**src/rtl/mem_access_stage.sv**
```systemverilog
// mem_access_stage
//   Pipeline MEM stage between EXE and WB. Non-memory instructions pass
//   through with one cycle of latency. LW/LH/LD loads and SW/SH/SD stores
//   go through a req/ack data-memory port. LD/SD take two beats, the second
//   at address+4. While an access is outstanding, MemStall holds EXE and the
//   earlier stages, and a NOP bubble is presented to WB.
//
//   Opcode field is IR[WIDTH-1 -: 6]:
//     LW=6'h23 LH=6'h21 LD=6'h37 SW=6'h2B SH=6'h29 SD=6'h3F
//   Any other opcode is a passthrough.
//
// Ports
//   clk, rst                      clock, synchronous active-high reset
//   IR_in/PC_in/Z_in/Addr_in      instruction, PC, ALU result/store data and
//                                 byte address from EXE
//   MemStall                      combinational hold request to EXE
//   IR_out/PC_out/Z_out           registered instruction, PC and ALU result to WB
//   LMD/LMD_hi                    load data (LMD_hi holds the upper word, LD only)
//   MisAlign                      one-cycle pulse when a misaligned access is dropped
//   mem_req/mem_we/mem_addr/
//   mem_wdata/mem_be              registered data-memory request
//   mem_rdata/mem_ack             memory read data and completion strobe
module mem_access_stage #(
  parameter int unsigned      WIDTH  = 32,
  parameter logic [WIDTH-1:0] NOP_IR = '0
) (
  input  logic             clk,
  input  logic             rst,
  input  logic [WIDTH-1:0] IR_in,
  input  logic [WIDTH-3:0] PC_in,
  input  logic [WIDTH-1:0] Z_in,
  input  logic [WIDTH-1:0] Addr_in,
  output logic             MemStall,
  output logic [WIDTH-1:0] IR_out,
  output logic [WIDTH-3:0] PC_out,
  output logic [WIDTH-1:0] Z_out,
  output logic [WIDTH-1:0] LMD,
  output logic [WIDTH-1:0] LMD_hi,
  output logic             MisAlign,
  output logic             mem_req,
  output logic             mem_we,
  output logic [WIDTH-1:0] mem_addr,
  output logic [WIDTH-1:0] mem_wdata,
  output logic [3:0]       mem_be,
  input  logic [WIDTH-1:0] mem_rdata,
  input  logic             mem_ack
);

  localparam logic [5:0] OP_LW = 6'h23;
  localparam logic [5:0] OP_LH = 6'h21;
  localparam logic [5:0] OP_LD = 6'h37;
  localparam logic [5:0] OP_SW = 6'h2B;
  localparam logic [5:0] OP_SH = 6'h29;
  localparam logic [5:0] OP_SD = 6'h3F;

  typedef enum logic [1:0] {IDLE, ACC1, ACC2} state_t;

  state_t           state;
  logic [WIDTH-1:0] ir_q;
  logic [WIDTH-3:0] pc_q;
  logic [WIDTH-1:0] z_q;
  logic             addr1_q;

  logic [5:0]       op_in;
  logic [5:0]       op_q;
  logic             is_mem;
  logic             is_store;
  logic             is_half;
  logic             aligned;
  logic [3:0]       be_c;
  logic [WIDTH-1:0] wdata_c;
  logic [15:0]      half_c;
  logic             dbl_q;

  assign op_in  = IR_in[WIDTH-1 -: 6];
  assign op_q   = ir_q[WIDTH-1 -: 6];
  assign dbl_q  = (op_q == OP_LD) || (op_q == OP_SD);
  assign half_c = addr1_q ? mem_rdata[31:16] : mem_rdata[15:0];

  // Decode of the instruction currently presented by EXE.
  always_comb begin
    is_mem   = 1'b0;
    is_store = 1'b0;
    is_half  = 1'b0;
    case (op_in)
      OP_LW, OP_LD: is_mem = 1'b1;
      OP_LH:        begin is_mem = 1'b1; is_half = 1'b1; end
      OP_SW, OP_SD: begin is_mem = 1'b1; is_store = 1'b1; end
      OP_SH:        begin is_mem = 1'b1; is_store = 1'b1; is_half = 1'b1; end
      default:      is_mem = 1'b0;
    endcase
    aligned = is_half ? ~Addr_in[0] : (Addr_in[1:0] == 2'b00);
    if (is_half) begin
      be_c    = Addr_in[1] ? 4'b1100 : 4'b0011;
      wdata_c = {(WIDTH/16){Z_in[15:0]}};
    end else begin
      be_c    = 4'b1111;
      wdata_c = Z_in;
    end
  end

  // Stall drops in the cycle carrying the final ack so EXE advances on the
  // same edge the memory instruction retires.
  always_comb begin
    MemStall = 1'b0;
    case (state)
      IDLE:    MemStall = is_mem & aligned;
      ACC1:    MemStall = ~(mem_ack & ~dbl_q);
      ACC2:    MemStall = ~mem_ack;
      default: MemStall = 1'b0;
    endcase
  end

  always_ff @(posedge clk) begin
    if (rst) begin
      state     <= IDLE;
      ir_q      <= NOP_IR;
      pc_q      <= '0;
      z_q       <= '0;
      addr1_q   <= 1'b0;
      IR_out    <= NOP_IR;
      PC_out    <= '0;
      Z_out     <= '0;
      LMD       <= '0;
      LMD_hi    <= '0;
      MisAlign  <= 1'b0;
      mem_req   <= 1'b0;
      mem_we    <= 1'b0;
      mem_addr  <= '0;
      mem_wdata <= '0;
      mem_be    <= '0;
    end else begin
      MisAlign <= 1'b0;
      case (state)
        IDLE: begin
          if (is_mem && aligned) begin
            ir_q      <= IR_in;
            pc_q      <= PC_in;
            z_q       <= Z_in;
            addr1_q   <= Addr_in[1];
            mem_req   <= 1'b1;
            mem_we    <= is_store;
            mem_addr  <= {Addr_in[WIDTH-1:2], 2'b00};
            mem_wdata <= wdata_c;
            mem_be    <= be_c;
            IR_out    <= NOP_IR;
            state     <= ACC1;
          end else if (is_mem) begin
            MisAlign <= 1'b1;
            IR_out   <= NOP_IR;
            LMD      <= '0;
            LMD_hi   <= '0;
          end else begin
            IR_out <= IR_in;
            PC_out <= PC_in;
            Z_out  <= Z_in;
            LMD    <= '0;
            LMD_hi <= '0;
          end
        end

        ACC1: begin
          if (mem_ack) begin
            case (op_q)
              OP_LD: begin
                LMD      <= mem_rdata;
                mem_addr <= mem_addr + WIDTH'(4);
                state    <= ACC2;
              end
              OP_SD: begin
                // Upper store word is not carried by EXE; beat 2 writes zero.
                LMD       <= '0;
                mem_addr  <= mem_addr + WIDTH'(4);
                mem_wdata <= '0;
                state     <= ACC2;
              end
              default: begin
                if (op_q == OP_LW)      LMD <= mem_rdata;
                else if (op_q == OP_LH) LMD <= {{(WIDTH-16){half_c[15]}}, half_c};
                else                    LMD <= '0;
                LMD_hi  <= '0;
                IR_out  <= ir_q;
                PC_out  <= pc_q;
                Z_out   <= z_q;
                mem_req <= 1'b0;
                mem_we  <= 1'b0;
                mem_be  <= '0;
                state   <= IDLE;
              end
            endcase
          end
        end

        ACC2: begin
          if (mem_ack) begin
            LMD_hi  <= (op_q == OP_LD) ? mem_rdata : '0;
            IR_out  <= ir_q;
            PC_out  <= pc_q;
            Z_out   <= z_q;
            mem_req <= 1'b0;
            mem_we  <= 1'b0;
            mem_be  <= '0;
            state   <= IDLE;
          end
        end

        default: state <= IDLE;
      endcase
    end
  end

endmodule

```
**config.mk**
```make
export PLATFORM = asap7
export DESIGN_NAME = mem_access_stage
export DESIGN_NICKNAME = d
export VERILOG_FILES = /design/src/rtl/mem_access_stage.sv
export SDC_FILE = /design/constraint.sdc
export NUM_CORES = 1
export LEC_CHECK = 0
export ABC_AREA = 1
export CAP_MARGIN = 20
export CORE_ASPECT_RATIO = 1.25
export CORE_UTILIZATION = 25
export CORNER = BC
export CTS_CLUSTER_DIAMETER = 25
export DETAILED_ROUTE_END_ITERATION = 8
export DONT_BUFFER_PORTS = 1
export MAX_ROUTING_LAYER = M5
export PLACE_DENSITY = 0.5
export SYNTH_ARGS = -nofsm -noshare
export SYNTH_HDL_FRONTEND = slang
export SYNTH_SLANG_ARGS = --single-unit
```
**constraint.sdc**
```tcl
# times in ps, capacitances in fF
create_clock -name clk -period 280 [get_ports clk]
set_input_delay 14 -clock clk [delete_from_list [all_inputs] [get_ports clk]]
set_output_delay 14 -clock clk [all_outputs]
set_load 3 [all_outputs]
```
[After elaboration in Yosys (flattened, before gate mapping)]
Cells that the tools add are included.
W data, S select, Z words.
Word-level totals
  bits in registers: 326
  bits of input ports: 161
  output and inout port bits: 230
  word-level logic and storage cells: 128
Operators by class
  $add $sub $neg: 1
  equal/unequal tests: 20
  muxes and demuxes: 64
  bitwise logic cells: 7
  reduce and logical (&&, ||, !) cells: 20
Operators with widths (count)
  $mux W32: 25
  $pmux W32 S3: 3
  $pmux W32 S2: 4
  $mux W30: 5
  $pmux W30 S3: 1
  $eq A6 B6 Y1 const B: 10
  $add A32 B3 Y32 const B: 1
  $mux W4: 6
  $mux W16: 1
  $ne A2 B2 Y1 const B: 8
  $pmux W4 S3: 1
  $reduce_and A4 Y1: 3
  $mux W1: 10
  $reduce_and A5 Y1: 2
  $pmux W1 S3: 3
  $mux W2: 4
  $pmux W2 S3: 1
  $reduce_and A3 Y1: 2
  $reduce_and A6 Y1: 1
  $reduce_or A3 Y1: 2
  $reduce_or A6 Y1: 1
  $not A1 Y1: 5
  $logic_not A2 Y1: 2
  $reduce_or A2 Y1: 2
  8 further kinds: 9

[Depth between registers and ports, before layout]
Gate-level depths: netlist of run 1.
  depth after elaboration: 7
  depth in mapped cells: 10
  mapped depth without buffers: 9

[Worst setup path after synthesis of run 1]
OpenSTA, ideal clock, no wires.
  path type: register -> register
  from: register state[0]
  to: register mem_wdata[16]
  setup time: 11.6 ps
  arrival time: 236.0 ps
  data required time: 268.4 ps
  setup slack: 32.4 ps
  cell stages (with the launch flop): 11
  buffers on the path: 3
  clock period less this slack: 247.6 ps
  cells stage by stage: DFFHQNx1 INVx1 AND3x1 BUFx2 NAND2x1 NAND2x2 INVx2 BUFx3 BUFx3 OAI21x1 AOI21x1
On the way
  word-level cells in the longest chain between the ends: 3
  elaborated cells on any way between the ends: 8
  classes of those cells: 4 x eq/ne; 1 x mux; 3 x reduce/logical
Ends and longest elaborated chain
  from (decl): RTL line 58  | state_t state;
  from (signal assigned): RTL line 116  | state <= IDLE;
  from (signal assigned): RTL line 147  | state <= ACC1;
  from (signal assigned): RTL line 168  | state <= ACC2;
  $eq A2 B1 Y1 / $logic_not A2 Y1 (equally long branches): RTL line 134  | case (state)
  $ne A2 B2 Y1 (no source line) / $reduce_bool A2 Y1 (equally long branches)
  $reduce_and A4 Y1 (no source line)
  to (signal assigned): RTL line 144  | mem_wdata <= wdata_c;
  to (decl): RTL line 43  | output logic [WIDTH-1:0] mem_wdata,
Parallel ways exist; a longest one is shown, timed or not.
A chain may end at the register's enable or synchronous reset.

[Worst setup path in the final report of run 1]
  from: register state[1]
  to: register PC_out[2]
On the way
  word-level cells in the longest chain between the ends: 3
  elaborated cells on any way between the ends: 11
  classes of those cells: 7 x eq/ne; 1 x mux; 3 x reduce/logical
Ends and longest elaborated chain
  $eq A2 B1 Y1, or another cell as far along: RTL line 134
  $ne A2 B2 Y1 (no source line) / $reduce_bool A3 Y1 (equally long branches)
  $reduce_and A6 Y1 (no source line)
  to (signal assigned): RTL line 155  | PC_out <= PC_in;
  to (signal assigned): RTL line 183  | PC_out <= pc_q;
  to (signal assigned): RTL line 198  | PC_out <= pc_q;
  to (decl): RTL line 35  | output logic [WIDTH-3:0] PC_out,
Parallel ways exist; a longest one is shown, timed or not.

==> flow_summary.toml, run 1 <==
[logic_synthesis]
ys_warn_count = 1
synth_cell_types = 28
synth_compound_area_frac = 0.3125
synthFlopType = "DFFHQNx1"
synth_simple_gate_area_frac = 0.2220
synth_area_leader_cell = "DFFHQNx1"
synth_xor_area_frac = 0.004352
avgSynthCellArea_um2 = 0.1215
synth_seq_cells = 322
ys_async_sr_fraction = 0
synth_fa_ha_area_frac = 0
ys_top_cells_by_count = "NAND2x1 (348), DFFHQNx1 (322), INVx1 (284), AOI21x1 (239), OAI21x1 (166)"
syn_area_um2 = 258.0
yosysTopAreaCellShare = 0.3639
yosysSeqAreaShare = 0.3639
yosysMostFrequentCell = "NAND2x1"
synth_area_leaders = "DFFHQNx1 (36%), NAND2x1 (12%), AOI21x1 (11%)"
synth_comb_area_leader = "compound AO/OA/AOI/OAI gates"
syn_inst = 2124

[sta]
hold_violations = 0
setup_slack_ps = -0.3688
fmax_ghz = 3.567
slew_viol_final = 35
timing.setup.tns_ps = -0.3688
finClkSkew_ps = 8.412
min_period_over_period = 1.001
finalCriticalPeriod_ps = 280.4
slew_headroom = -0.1163
tightest_slew_ps = 357.2
finalSetupViolations = 1

[placed_design]
hpwl_mm = 5.733
place_congestion = 0.6316
numPortBuffers = 0
place_area_um2 = 263.6

[global_routing]
grt_usage = 0.1021
grt_pass1_wl_mm = 11.26
grt_max_degree = 102
grt_pass1_vias = 18861
grt_overflow = 0

[die]
io_pins = 391
start_util = 0.2525
core_um2 = 1022
die_h_um = 37.92
core.rowCount = 132
die_w_um = 30.73
die_area_um2 = 1165

[routing]
routed-via-count = 21922
drc = 0
wl_m4_um = 982
vias_per_cell = 6.569
antenna_violating_nets_post_route = 0
routed_wl_mm = 8.152
first_pass_iters = 4
drt-m2-wl_mm = 2.867
drtIter0Drc = 409
detailroute.wirelength.m3_mm = 3.982
wl_per_cell_um = 2.443

[finish]
fin_area_um2 = 342.5
post-route-util = 0.3351
final_nets = 3154
area_growth_pct = 32.74
diodes = 0
drive_gt1_frac = 0.4411

[cts]
cts.sinks = 322
cts_tree = "done"
cts.clk_slew.worst_paths_ps = 14
cts_made_buffers = 20
clk_latency_ps = 74
clk_path_buf_depth = 3
htreeDepth = 1
ctsRootBufferMaster = "BUFx8"

[power]
peakVddDrop_mv = 5.494
p_per_area_nw_per_um2 = 11810
p_total_mw = 4.044
p_leak_nw = 219.3

[worst_setup_path]
r2r_slack_ps = -0.4
end_kind = "register"
required_ps = 336
path_class = "register to register"
startpoint_type = "register"
crit_fanout = 56
cp.arrival_ps = 337

[outcome]
violations = "slew limit, setup timing"
outcome = "finished, violations left"

[flow_run]
max_cap_violations = 0

[worst_hold_path]
hold_class = "primary input to register"
-- metal layers --
metal | share of wire | global-route usage
M2 | 0.35 | 0.1502
M3 | 0.49 | 0.1598
M4 | 0.12 | 0.05176
M5 | 0.039 | 0.02199
M6 | 0 | -
M7 | 0 | -
-- cells in the final DEF (no fill, tap or decap), drive strengths merged, types with 33 or more instances in the layout --
| cell | n |
|---|---|
| BUF | 1044 |
| AO21 | 91 |
| OA211 | 72 |
| OA21 | 115 |
| OR3 | 62 |
| AND2 | 33 |
| INV | 291 |
| OAI21 | 166 |
| NOR2 | 95 |
| NAND2 | 350 |
| AOI21 | 239 |
| DFFHQN | 322 |
-- through the flow --
step / setup slack [ps] / instances / hold slack [ps]
after floorplan: 32.37 / 2125 / 18.61
after global placement: 23.90 / 2361 / 13.93
after detailed placement: 18.18 / 2361 / 14.16
after CTS: 3.212 / 2880 / -50.94
after global routing: -3.377 / 3337 / -0.4854
final: -0.3688 / 3337 / 0.8091
-- sequential cells by signal (all words and copies together) (netlist names), 2 cells and up --
signal,flops
IR_out,32
LMD,32
LMD_hi,32
PC_out,30
Z_out,32
ir_q,32
mem_addr,30
mem_be,2
mem_wdata,32
pc_q,30
state,2
z_q,32
-- path summary, 6_finish.rpt --
| path | from | cells past startpoint | to |
|---|---|---|---|
| worst max-delay path | state[1]$_SDFFE_PP0P_ | 7 | PC_out[2]$_SDFFE_PP0P_ |
| worst min-delay path | Z_in[16] | 6 | mem_wdata[16]$_SDFFE_PP0P_ |
| worst max register to register | state[1]$_SDFFE_PP0P_ | 7 | PC_out[2]$_SDFFE_PP0P_ |
| worst min register to register | ir_q[27]$_SDFFE_PP0P_ | 1 | ir_q[27]$_SDFFE_PP0P_ |
-- worst max-delay path, stage by stage (launching register included) --
cell and delay [ps]:
DFFHQNx2 51, AND2x2 22, INVx1 10, AOI21x1 12, BUFx3 19, BUFx3 30, OR3x1 48, AOI21x1 10
-- logic make-up after synthesis --
family                 count (synthesis)
buffers and inverters                456
XOR/XNOR                               7
other                                  1
AO/OA/AOI/OAI                        719
flip-flops                           322
AND/OR/NAND/NOR                      619
-- power by group --
part           leakage [nW]  total [mW]  switching, mW  internal (mW)
Clock                  8.72        1.56          0.717          0.842
Combinational           158       0.673          0.333          0.340
Sequential             52.7        1.81         0.0251           1.79
-- layout make-up --
cell class,count,area (um2)
tie,2,0.08748
fill,4788,679.5
sequential,322,93.92
clock inverter,6,1.181
tap,331,9.652
timing repair buffer,1015,77.46
clock buffer,29,8.092
multi-input combinational,1345,139.4
inverter,287,12.61
-- timing repair --
item / CTS / global route
pin swaps: 1 / 2
setup endpoints to repair: 1 / 56
hold buffers: 481 / 448
setup buffers: 3 / 8
gates resized for setup: 0 / 11
endpoints found under the hold margin: 320 / 241
No activity file was read; power rests on OpenSTA's default activity.
==> run 2: changes to the inputs <==
HOLD_SLACK_MARGIN = 15.0   (was default)
RECOVER_POWER = 50   (was default)
==> flow_summary.toml, run 2 (synthesis gave the netlist of run 1 again) <==
[placed_design]
numPortBuffers = 0
dpl.cell_count = 2361
post-place-ws_ps = 18.18
place_area_um2 = 263.6
place_congestion = 0.6316
hpwl_mm = 5.733

[die]
die_w_um = 30.73
core_um2 = 1022
die_h_um = 37.92
start_util = 0.2525
die_area_um2 = 1165
core.rowCount = 132
io_pins = 391

[global_routing]
grt_pass1_vias = 18806
use_m2 = 0.1490
grt_usage = 0.1016
grt_overflow = 0
grtUsagem4 = 0.05133
grt_max_degree = 102
grt_pass1_wl_mm = 11.22
gr-usage-m3 = 0.1599
grt_busiest_layer = "M3"

[worst_hold_path]
hold_class = "primary input to register"
min_to = "mem_addr[20]$_SDFFE_PP0P_"
min-delay-start = "Addr_in[20]"
min_path_cells = 4

[routing]
routed-via-count = 22479
antenna_violating_nets_post_route = 0
wl_per_cell_um = 2.380
vias_per_cell = 6.489
routed_wl_mm = 8.246
drc = 0
first_pass_iters = 4
drtIter0Drc = 372

[finish]
final_nets = 3281
fin_area_um2 = 351.7
post-route-util = 0.3441
final_cell_mix = "BUFx2 (1062), NAND2x1 (346), DFFHQNx1 (320), INVx1 (283), AOI21x1 (239)"
final_cells = 3464
area_growth_pct = 36.32
fillers = 4750
drive_gt1_frac = 0.4631
diodes = 0
layout_commonest_cell = "BUFx2"

[sta]
finClkSkew_ps = 8.526
setup_slack_ps = -1.835
tightest_slew_ps = 364.3
fmax_ghz = 3.548
finalSetupViolations = 2
finalCriticalPeriod_ps = 281.8
hold_violations = 21
min_period_over_period = 1.007
slew_headroom = -0.1383
slew_viol_final = 36
hold-worst-slack_ps = -30.85

[worst_setup_path]
required_ps = 337
critPathTopFamily = "simple AND/OR/NAND/NOR gates"
r2r-end = "Z_out[18]$_SDFFE_PP0P_"
startpoint_type = "register"
path_class = "register to register"
cp_num_buf_inv = 2
crit_fanout = 60
cp_cell_sequence = "INVx1 -> NOR2x2 -> NAND2x1 -> NAND3x2 -> BUFx6f -> OR3x1 -> AOI21x1"
max_stage_delay_ps = 53
critical-path-slowest-cell = "DFFHQNx2"
end_kind = "register"
r2r_start = "state[1]$_SDFFE_PP0P_"
r2r_slack_ps = -2
reg2reg_depth = 7
cp.arrival_ps = 339

[power]
p_per_area_nw_per_um2 = 11610
peakVddDrop_mv = 5.479
p_leak_nw = 225.7

[flow_run]
max_cap_violations = 0

[cts]
htreeDepth = 1
ctsRootBufferMaster = "BUFx8"
cts.sinks = 322
clk_path_buf_depth = 3
cts_tree = "done"
cts_made_buffers = 20
cts.clk_slew.worst_paths_ps = 15
clk_latency_ps = 74

[outcome]
violations = "hold timing, slew limit, setup timing"
outcome = "finished, violations left"
==> run 2: cell types whose count changed in the layout (fill, tap and decap cells not counted), sizes merged <==
cell	change
BUF	+127
==> run 2: layout make-up <==
type	instances	area, um2	share of cell area
multi-input cells	1345	139.3	0.3962
flip-flops and latches	322	93.92	0.2671
repair buffers	1142	86.81	0.2468
inverters	287	12.61	0.03586
well taps	331	9.652	0.02744
clock buffers	29	8.092	0.02301
clock inverters	6	1.181	0.003358
tie cells	2	0.08748	0.0002487
==> run 2: worst max path at each step <==
| stage | from | end | slack (ps) | cells after the start |
|---|---|---|---|---|
| floorplan | state[0]$_SDFFE_PP0P_ | mem_wdata[16]$_SDFFE_PP0P_ | 32 | 10 |
| CTS | state[1]$_SDFFE_PP0P_ | PC_out[22]$_SDFFE_PP0P_ | 3 | 11 |
| global route | state[1]$_SDFFE_PP0P_ | pc_q[10]$_SDFFE_PP0P_ | -5 | 9 |
| finish | state[1]$_SDFFE_PP0P_ | Z_out[18]$_SDFFE_PP0P_ | -2 | 7 |
| global placement | state[1]$_SDFFE_PP0P_ | z_q[14]$_SDFFE_PP0P_ | 24 | 9 |
| detailed placement | state[1]$_SDFFE_PP0P_ | z_q[13]$_SDFFE_PP0P_ | 18 | 9 |
==> run 2: timing repair <==
action | in CTS | in global routing
setup buffers | 3 | 4
pin swaps | 1 | 1
hold buffers | 481 | 578
endpoints found under the setup margin | 1 | 79
hold endpoints to repair | 322 | 307
resized for setup | 0 | 9
==> run 2: per-layer routing <==
layer / wire (um) / share of wire
M6: 0 / 0
M3: 4045 / 0.49
M7: 0 / 0
M4: 1022 / 0.12
M5: 314 / 0.038
M2: 2863 / 0.35
==> run 2: stage by stage <==
stage | hold WS [ps] | power, mW | setup TNS, ps
6_report | -30.85 | 4.082 | -2.756
5_1_grt | -34.26 | 4.179 | -41.11
3_3_place_gp | 13.93 | 2.258 | 0
4_1_cts | -50.23 | 3.960 | 0
3_5_place_dp | 14.16 | 2.261 | 0
2_1_floorplan | 18.61 | 2.220 | 0
==> run 2: power by group <==
group          switching (mW)  internal, mW  leakage (nW)
clock network           0.721         0.842          8.72
registers              0.0253          1.79          52.7
logic                   0.343         0.363           164
total                    1.09          2.99           226
==> run 2: tightest hold or removal path: cells and delay by family <==
family | cells | cell delay, ps
buf+inv | 1 | 11
simple gates | 1 | 8
compound gates | 2 | 20
